==> src/rtl/key_debouncer_pkg.sv <==
// Shared types and default constants for the pushbutton debouncer.
package key_debouncer_pkg;

    typedef enum logic [1:0] {
        ST_IDLE         = 2'd0,
        ST_PRESS_WAIT   = 2'd1,
        ST_HELD         = 2'd2,
        ST_RELEASE_WAIT = 2'd3
    } kd_state_e;

    localparam int DEFAULT_DEBOUNCE_CYCLES = 1000000;
    localparam int DEFAULT_CNT_WIDTH       = 20;

endpackage

==> src/rtl/sync2.sv <==
// Two-flop synchronizer for one asynchronous level; resets to the idle (high) level.
module sync2 (
    input  logic Clk,
    input  logic Resetn,
    input  logic async_i,
    output logic sync_o
);

    logic meta_q;
    logic sync_q;

    // Capture the raw input and re-register it to settle metastability.
    always_ff @(posedge Clk or negedge Resetn) begin
        if (!Resetn) begin
            meta_q <= 1'b1;
            sync_q <= 1'b1;
        end else begin
            meta_q <= async_i;
            sync_q <= meta_q;
        end
    end

    assign sync_o = sync_q;

endmodule

==> src/rtl/key_debouncer.sv <==
// Debounces an active-low pushbutton into a level, press/release strobes and a toggle.
module key_debouncer
    import key_debouncer_pkg::*;
#(
    parameter int DEBOUNCE_CYCLES = DEFAULT_DEBOUNCE_CYCLES,
    parameter int CNT_WIDTH       = DEFAULT_CNT_WIDTH
) (
    input  logic Clk,
    input  logic Resetn,
    input  logic KEY_n,
    output logic Pressed,
    output logic Press_pulse,
    output logic Release_pulse,
    output logic Toggle
);

    localparam logic [CNT_WIDTH-1:0] CNT_LAST = CNT_WIDTH'(DEBOUNCE_CYCLES - 1);

    logic           key_s;
    kd_state_e      state_q, state_d;
    logic [CNT_WIDTH-1:0] cnt_q, cnt_d;
    logic           press_evt_s;
    logic           release_evt_s;
    logic           pressed_q;
    logic           press_pulse_q;
    logic           release_pulse_q;
    logic           toggle_q;

    sync2 u_sync2 (
        .Clk     (Clk),
        .Resetn  (Resetn),
        .async_i (KEY_n),
        .sync_o  (key_s)
    );

    // Next-state and counter logic; the counter restarts on every state entry.
    always_comb begin
        state_d       = state_q;
        cnt_d         = cnt_q;
        press_evt_s   = 1'b0;
        release_evt_s = 1'b0;
        case (state_q)
            ST_IDLE: begin
                if (!key_s) begin
                    state_d = ST_PRESS_WAIT;
                    cnt_d   = '0;
                end else begin
                    state_d = ST_IDLE;
                end
            end
            ST_PRESS_WAIT: begin
                if (key_s) begin
                    state_d = ST_IDLE;
                    cnt_d   = '0;
                end else if (cnt_q == CNT_LAST) begin
                    state_d     = ST_HELD;
                    cnt_d       = '0;
                    press_evt_s = 1'b1;
                end else begin
                    cnt_d = cnt_q + {{(CNT_WIDTH-1){1'b0}}, 1'b1};
                end
            end
            ST_HELD: begin
                if (key_s) begin
                    state_d = ST_RELEASE_WAIT;
                    cnt_d   = '0;
                end else begin
                    state_d = ST_HELD;
                end
            end
            ST_RELEASE_WAIT: begin
                if (!key_s) begin
                    state_d = ST_HELD;
                    cnt_d   = '0;
                end else if (cnt_q == CNT_LAST) begin
                    state_d       = ST_IDLE;
                    cnt_d         = '0;
                    release_evt_s = 1'b1;
                end else begin
                    cnt_d = cnt_q + {{(CNT_WIDTH-1){1'b0}}, 1'b1};
                end
            end
            default: begin
                state_d = ST_IDLE;
                cnt_d   = '0;
            end
        endcase
    end

    // FSM state, counter and registered outputs derived from the transition taken.
    always_ff @(posedge Clk or negedge Resetn) begin
        if (!Resetn) begin
            state_q         <= ST_IDLE;
            cnt_q           <= '0;
            pressed_q       <= 1'b0;
            press_pulse_q   <= 1'b0;
            release_pulse_q <= 1'b0;
            toggle_q        <= 1'b0;
        end else begin
            state_q         <= state_d;
            cnt_q           <= cnt_d;
            pressed_q       <= (state_d == ST_HELD) || (state_d == ST_RELEASE_WAIT);
            press_pulse_q   <= press_evt_s;
            release_pulse_q <= release_evt_s;
            toggle_q        <= toggle_q ^ press_evt_s;
        end
    end

    assign Pressed       = pressed_q;
    assign Press_pulse   = press_pulse_q;
    assign Release_pulse = release_pulse_q;
    assign Toggle        = toggle_q;

endmodule

==> config.mk <==
export PLATFORM = asap7
export DESIGN_NAME = key_debouncer
export DESIGN_NICKNAME = d
export VERILOG_FILES = /design/src/rtl/key_debouncer_pkg.sv /design/src/rtl/sync2.sv /design/src/rtl/key_debouncer.sv
export SDC_FILE = /design/constraint.sdc
export NUM_CORES = 1
export LEC_CHECK = 0
export BUFFER_PORTS_ARGS = -buffer_cell BUFx2_ASAP7_75t_R
export CAP_MARGIN = 20
export CORE_UTILIZATION = 25
export CORNER = BC
export CTS_BUF_LIST = BUFx4_ASAP7_75t_R
export CTS_CLUSTER_DIAMETER = 8
export DETAILED_ROUTE_END_ITERATION = 10
export SLEW_MARGIN = 15
export SYNTH_ARGS = -nofsm -noshare
export SYNTH_HDL_FRONTEND = slang
export SYNTH_SLANG_ARGS = --single-unit
==> constraint.sdc <==
# times in ps, capacitances in fF
create_clock -name Clk -period 240 [get_ports Clk]
set_input_delay 24 -clock Clk [delete_from_list [all_inputs] [get_ports Clk]]
set_output_delay 24 -clock Clk [all_outputs]
set_load 5 [all_outputs]
Word-level counts from Yosys, hierarchy flattened
Index checks and enable logic that the tools add are counted.
{"block": "word_totals", "ff_bits": 28, "output_inout_bits": 4, "wordCells": 39}
{"block": "op_classes", "addsub": 1, "eq_ne": 8, "muxes": 18, "n_bitwise": 1, "n_reduce_logical": 3}
{"op": "2-to-1 mux 20 bit", "n": 5}
{"op": "case mux 20 bit (4 select lines)", "n": 1}
{"op": "adder 20 x 1 -> 20 bit, second input constant", "n": 1}
{"op": "equality test 20 bit, second input constant", "n": 1}
{"op": "equality test 2 bit, second input constant", "n": 4}
{"op": "2-to-1 mux 2 bit", "n": 4}
{"op": "case mux 2 bit (4 select lines)", "n": 1}
{"op": "2-to-1 mux 1 bit", "n": 7}
{"op": "equality test 2 x 1 -> 1 bit, second input constant", "n": 1}
{"op": "zero test 2 bit", "n": 1}
{"op": "!= test 2 x 1 -> 1 bit, second input constant", "n": 1}
{"op": "!= test 2 bit, second input constant", "n": 1}
{"op": "AND reduction 2 bit", "n": 1}
{"op": "logical OR 1 bit", "n": 1}
{"op": "bitwise XOR 1 bit", "n": 1}

Logic depth before layout (Yosys ltp)
Gate-level depths: netlist of the first run.
{"block": "depth", "word_depth": 6, "ltp_mapped": 6, "mapped_depth_nobuf": 4}

Modules after synthesis
From an unflattened synthesis of the first run, not the netlist that was laid out.
{"block": "unflattened", "cells_unflattened": 158, "hier_area_um2": 21.797}
{"mod": "key_debouncer", "n_inst": 1, "cells_each": 153, "area_per_inst_um2": 20.849}
{"mod": "sync2", "n_inst": 1, "cells_each": 5, "area_per_inst_um2": 0.948}

Worst setup path after synthesis of the first run
OpenSTA, ideal clock, no wires.
{"block": "synth_path", "path_kind": "flip-flop to flip-flop", "start": "reg cnt_q[10]", "end": "reg cnt_q[19]", "setup_time_ps": 5.9, "arrival_ps": 189.6, "path_slack_ps": 44.4, "stages_incl_launch_ff": 6, "n_path_buf": 1, "cell_sequence": "DFFASRHQNx1 > OR5x1 > BUFx3 > OR5x1 > OR3x1 > OA211x2"}
{"block": "synth_between", "elab_chain_len": 4, "word_cells_on_any_way": 6, "cone_classes": "1 x add/sub; 1 x eq/ne; 4 x mux"}
{"item": "start: declaration", "line": "key_debouncer.sv:21", "rtl": "logic [CNT_WIDTH-1:0] cnt_q, cnt_d;"}
{"item": "start signal: assignment", "line": "key_debouncer.sv:101", "rtl": "cnt_q <= cnt_d;"}
{"item": "adder 20 x 1 -> 20 bit / equality test 20 bit (equally long branches)"}
{"item": "2-to-1 mux 20 bit *", "line": "key_debouncer.sv:55, key_debouncer.sv:75"}
{"item": "2-to-1 mux 20 bit, on equally long branches", "line": "key_debouncer.sv:72, key_debouncer.sv:52"}
{"item": "case mux 20 bit (4 select lines) *", "line": "key_debouncer.sv:42", "rtl": "case (state_q)"}
Mark *: on every way between the ends. The rest lies on a longest branch, timed or not.
A chain may end at the register's enable or synchronous reset.

Worst setup path in the final report of the first run
{"block": "layout_path", "start": "reg cnt_q[9]", "end": "reg cnt_q[19]"}
The elaborated chain is that of the path after synthesis.

==> metrics.cfg, run 1 <==
[setup_path]
required_ps=279
endpoint=cnt_q[19]$_DFFE_PN0P_
path_class=reg2reg
startpoint=cnt_q[9]$_DFFE_PN0P_
timing.rr.start=cnt_q[9]$_DFFE_PN0P_
worstRegToRegCells=4
end_kind=flop
r2r_setup_slack_ps=34
worstSetupStartpointType=flop
r2r-end=cnt_q[19]$_DFFE_PN0P_
crit_arrival_ps=245
crit_fanout=8

[place]
port_buffers=6
pre_cts_ws_ps=36.02
hpwl_um=269.6
placed_area_um2=26.05
gp_congestion=0.5233

[global_route]
grt_max_degree=28
grt_pass1_wl_um=649
grt_pass1_vias=1418
grt_usage_pct=3.568
grt-ovfl-total=0

[logic_synthesis]
syn_inst=154
netlist_area_um2=23.23
synthArstFlopShare_pct=100.0
ys_seq_area_share_pct=44.07
synth.most_common_cell=DFFASRHQNx1
synth.top_cells.by_count=DFFASRHQNx1, INVx1, OA211x2, OAI21x1, OR2x2
synthDistinctLibCells=32
synth_top_area_share_pct=44.07
ys_ff_latch=27
yosysWarnings=1
synth_ff_type=DFFASRHQNx1
synth.top_cells.by_area=DFFASRHQNx1, OA211x2, OAI21x1
yosysTopAreaCell=DFFASRHQNx1
syn_area_per_cell_um2=0.1508

[sta]
whs_ps=1.298
fin_crit_ps=205.7
hold_viol=0
layout_setup_ws_ps=34.25
slew_headroom_pct=70.03
tightest_slew_ps=95.90
timing.setup.tns_ps=0
rsz0062_at_grt=false
maxSlewViolCount=0
fmax_mhz=4860
fin_skew_ps=3.846
post-route-period-util_pct=85.73
setup_viol_count_final=0

[clocking]
worstSkewPairLatency_ps=43
cts_tree=done
post-cts-setup-buffer-count=0
clock_sink_count=27
cts.clk_slew.worst_paths_ps=24
htree_levels=1
cts_root_buf=BUFx4
ctsLongestPathBuffers=2
cts_buffers=3

[cells_and_area]
diodes=0
regArea_um2=10.24
final_layout_size_suffix_gt1_share_pct=32.07
fin_nets=188
final_area_um2=26.67
multi_input_area_um2=11.15
area_growth_pct=14.81
fill_cells=445

[hold_path]
hold_path.class=in2reg

[route]
wl_per_cell_um=1.508
drc=0
drt_iter0_drc=51
routed_wl_um=383
drt-m2-wl_um=167
vias_per_cell=6.008
num_vias=1526
ant_nets=0
wl_m3_um=188
firstDrtPassIters=2
route.m4.wl_um=22

[power]
p_per_area_nw_per_um2=8046
ir_worst_vdd_mv=2.351
leakagePower_nw=11.90

[die]
die-area_um2=135.4
top_level_ports=7
die_y_um=11.64
num_rows=35
initial_utilization_pct=25.57
die_w_um=11.64
core_region_area_um2=90.83

[run]
drv_cap=0

[outcome]
status=finished, final reports clean

-- routing by layer --
layer / GRT usage [%] / part of all wire (%) / vias up
M1: - / - / 578
M2: 8.791 / 44 / 879
M3: 7.170 / 49 / 62
M4: 0.7390 / 5.7 / 7
M5: 0.6122 / 1.3 / 0
M6: 0 / 0 / 0
M7: 0 / 0 / -
-- timing repair --
item / 4_1_cts / 5_1_grt
gates resized for setup: 0 / 0
hold buffers: 3 / 0
hold endpoints to repair: 26 / 0
-- worst min path at each step --
stage,from,endpoint,cells past startpoint
floorplan,Resetn,u_sync2.meta_q$_DFF_PN1_,0
global placement,KEY_n,u_sync2.meta_q$_DFF_PN1_,1
detailed placement,KEY_n,u_sync2.meta_q$_DFF_PN1_,1
CTS,KEY_n,u_sync2.meta_q$_DFF_PN1_,3
global route,KEY_n,u_sync2.meta_q$_DFF_PN1_,3
finish,KEY_n,u_sync2.meta_q$_DFF_PN1_,3
-- power by group --
part            total, W  switching (W)  leakage (nW)  internal [W]
logic          0.0000219      0.0000154          8.85    0.00000652
clock network  0.0000895      0.0000564         0.294     0.0000331
registers       0.000103     0.00000375          2.75     0.0000994
-- registers in the layout (all words and copies together), names as in the netlist --
| name | count |
|---|---|
| u_sync2.meta_q | 1 |
| cnt_q | 20 |
| Press_pulse | 1 |
| u_sync2.sync_o | 1 |
| state_q | 1 |
| Pressed | 1 |
| Release_pulse | 1 |
| Toggle | 1 |
-- worst max-delay path, stage by stage (launching register included) --
cell	delay (ps)
DFFASRHQNx1	55
OR5x1	53
OR5x1	44
OR3x1	22
OA211x2	27
-- layout make-up --
| type | count | share of cell area (%) |
|---|---|---|
| Timing Repair Buffer | 12 | 3.445 |
| Clock buffer | 3 | 1.148 |
| Sequential cell | 27 | 38.38 |
| Tie cell | 27 | 4.429 |
| Tap cell | 70 | 7.654 |
| Clock inverter | 1 | 0.3280 |
| Multi-Input combinational cell | 97 | 41.83 |
| Inverter | 17 | 2.788 |
-- stage by stage --
step           util [%]  cells  power [W]
2_1_floorplan         -    180  0.0001233
3_3_place_gp      28.68    247  0.0001273
3_5_place_dp      28.68    247  0.0001274
4_1_cts           29.36    254  0.0002175
5_1_grt           29.36    254  0.0002236
6_report          29.36    254  0.0002146
-- cells by family after synthesis --
| group | synth area share [%] |
|---|---|
| AOI/OAI and AO/OA | 23.85 |
| xor gates and xnor gates | 3.453 |
| buffers and inverters | 7.721 |
| DFF | 44.07 |
| other | 0.1883 |
| and+or+nand+nor | 20.72 |
-- cells in the final DEF (no fill, tap or decap), drive strengths merged, types with 3 or more instances in the layout --
master / n
AND5: 3
AO21: 3
BUF: 15
DFFASRHQN: 27
INV: 18
NAND2: 6
NOR2: 5
OA21: 3
OA211: 13
OAI21: 13
OR2: 12
OR3: 6
OR4: 7
OR5: 5
TIEHI: 27
XOR2: 3
Power figures use the tool's default switching activity.
==> run 2, diff against run 1 <==
--- a/config.mk
+++ b/config.mk
@@ -12,6 +12,7 @@
 export CTS_BUF_LIST = BUFx4_ASAP7_75t_R
 export CTS_CLUSTER_DIAMETER = 8
 export DETAILED_ROUTE_END_ITERATION = 10
+export GPL_TIMING_DRIVEN = 0
 export SLEW_MARGIN = 15
 export SYNTH_ARGS = -nofsm -noshare
 export SYNTH_HDL_FRONTEND = slang
==> run 2 against run 1 <==
Net effect: die area did not move; final area rose by 3.0%; global-route usage rose by 0.092 points; register-to-register slack barely moved; sequential share of layout area fell by 1.1 points; first-iteration DRC count fell by 29%; sequential cell count did not move; clock skew fell by 0.80 ps; cell count rose by 3.5%; largest cell class unchanged.
==> metrics.cfg, run 2 (synthesis results as in run 1) <==
[outcome]
status=finished, final reports clean

[power]
intPower_w=0.0001477  ; +6.3%
ir_worst_vdd_mv=3.267  ; +39%
p_total_w=0.0002195  ; +2.3%
clkPwrFrac_pct=42.1  ; +0.4 points
pwr-share-comb_pct=11.4  ; +1.2 points
net-switching-power_w=0.00007174  ; -5.1%
p_seq_share_pct=46.6  ; -1.5 points
p_per_area_nw_per_um2=7989  ; -0.71%
leakagePower_nw=12.92  ; +8.6%
swShare_pct=32.69  ; -2.5 points

[hold_path]
worst_hold_path.endpoint=u_sync2.meta_q$_DFF_PN1_
hp-start=KEY_n
worst_hold_path.num_cells=3  ; unchanged
hold_path.class=in2reg

[clocking]
post-cts-setup-buffer-count=0  ; unchanged
clock_sink_count=27  ; unchanged
ctsLongestPathBuffers=2  ; unchanged
cts.clk_slew.worst_paths_ps=22  ; -2 ps
cts_root_buf=BUFx4
htree_levels=1  ; unchanged
worstSkewPairLatency_ps=41  ; -2 ps
cts_tree=done
cts_buffers=3  ; unchanged

[die]
die_w_um=11.64  ; unchanged
die-area_um2=135.4  ; unchanged
core_region_area_um2=90.83  ; unchanged
die_y_um=11.64  ; unchanged
initial_utilization_pct=25.57  ; unchanged
top_level_ports=7  ; unchanged
num_rows=35  ; unchanged

[run]
drv_cap=0  ; unchanged

[cells_and_area]
most-common-layout-cells=DFFASRHQNx1, TIEHIx1, INVx1, BUFx2
diodes=0  ; unchanged
fill_cells=435  ; -2.2%
area_growth_pct=18.27
fin_nets=197  ; +4.8%
final_layout_size_suffix_gt1_share_pct=35.23  ; +3.2 points
largest_register_ffs=20  ; unchanged
multi_input_area_um2=11.15  ; unchanged
largest-register=cnt_q
regArea_um2=10.24  ; unchanged

[global_route]
grt-ovfl-total=0  ; unchanged
grt_pass1_vias=1499  ; +5.7%
grt_max_degree=28  ; unchanged
grt_usage_pct=3.661  ; +0.092 points
grt_pass1_wl_um=663  ; +2.2%

[sta]
post-route-period-util_pct=85.56  ; -0.16 points
fin_skew_ps=3.045  ; -0.8003 ps
setup_viol_count_final=0  ; unchanged
maxSlewViolCount=0  ; unchanged
timing.setup.tns_ps=0  ; unchanged
rsz0062_at_grt=false
fmax_mhz=4870  ; +0.19%
tightest_slew_ps=91.16  ; -4.736 ps
slew_headroom_pct=71.51  ; +1.5 points
hold_viol=0  ; unchanged
fin_crit_ps=205.4  ; -0.3954 ps

[route]
routed_wl_um=386  ; +0.78%
ant_nets=0  ; unchanged
drc=0  ; unchanged
wl_per_cell_um=1.468  ; -2.7%
vias_per_cell=5.844  ; -2.7%
firstDrtPassIters=4  ; +2
drt_iter0_drc=36  ; -29%
num_vias=1537  ; +0.72%

[setup_path]
path_buf_inv=1  ; +1
worstRegToRegCells=5  ; +1
cp_top_family=simple AND/OR/NAND/NOR gates
slowest_delay_ps=57  ; +3 ps
crit_fanout=8  ; unchanged
startpoint=cnt_q[10]$_DFFE_PN0P_
r2r_setup_slack_ps=35  ; about the same
crit_top_cell=OR5x1
end_kind=flop
path_class=reg2reg
cpMaxStageDelayCell=DFFASRHQNx1
r2r-end=cnt_q[19]$_DFFE_PN0P_
crit_arrival_ps=245  ; about the same
timing.rr.start=cnt_q[10]$_DFFE_PN0P_
cp_cell_sequence=OR5x1 > BUFx3 > OR5x1 > OR3x1 > OA211x2
required_ps=280  ; about the same
worstSetupStartpointType=flop

[place]
hpwl_um=268.7  ; -0.33%
gp_congestion=0.5335  ; +1.9%
port_buffers=6  ; unchanged

==> run 2: cell count changes in the layout (fill, tap and decap cells not counted), sizes merged <==
cell / delta
BUF: +10
INV: -1
==> run 2: per-layer routing <==
metal	part of all wire, %	routed length, um	vias up	GRT usage [%]
M4	6.0	23	7	1.064
M7	0	0	-	0
M3	50	194	61	7.692
M2	42	162	873	8.585
M1	-	-	596	-
M5	1.3	5	0	0.3367
M6	0	0	0	0
==> run 2: per-stage QoR <==
step                      hold WS [ps]  setup slack [ps]  instances  cell area, um2  util [%]
after detailed placement         25.22             38.23        256           26.84     29.55
final                            2.569             34.65        263           27.47     30.24
after global placement           25.06             37.87        256           26.84     29.55
after floorplan                 -1.792             44.44        180           24.36         -
after global routing             1.705             30.99        263           27.47     30.24
after CTS                        3.064             36.40        263           27.47     30.24
==> run 2: timing repair <==
action	in CTS	in global routing
hold endpoints to repair	26	0
hold buffers	3	0
resized for setup	0	0
==> run 2: how the worst max path moves through the flow <==
stage	endpoint	slack [ps]	cells after the start
global placement	cnt_q[19]$_DFFE_PN0P_	38	5
floorplan	cnt_q[19]$_DFFE_PN0P_	44	5
detailed placement	cnt_q[19]$_DFFE_PN0P_	38	5
global route	cnt_q[7]$_DFFE_PN0P_	31	4
CTS	cnt_q[19]$_DFFE_PN0P_	36	5
finish	cnt_q[19]$_DFFE_PN0P_	35	5
==> run 2: power by group through the flow <==
stage | registers [W] | logic (W) | clock network (W)
floorplan | 0.000105 | 0.0000181 | 0
global placement | 0.000106 | 0.0000240 | 0
detailed placement | 0.000106 | 0.0000239 | 0
CTS | 0.000102 | 0.0000250 | 0.0000928
global route | 0.000102 | 0.0000268 | 0.0000987
finish | 0.000102 | 0.0000249 | 0.0000923
==> run 2: cell type report <==
type                    instances  area share [%]
well taps                      70           7.431
flip-flops and latches         27           37.26
inverters                      17           2.707
tie cells                      27           4.299
clock buffers                   4           1.486
plain buffers                  12           3.822
multi-input cells              97           40.61
repair buffers                  9           2.389
==> run 2: worst reg2reg max path: cells and delay by family, from the launching register on <==
family | cells | stage delay, ps
buffers and inverters | 1 | 19
DFF | 1 | 57
and+or+nand+nor | 3 | 101
AOI/OAI and AO/OA | 1 | 27
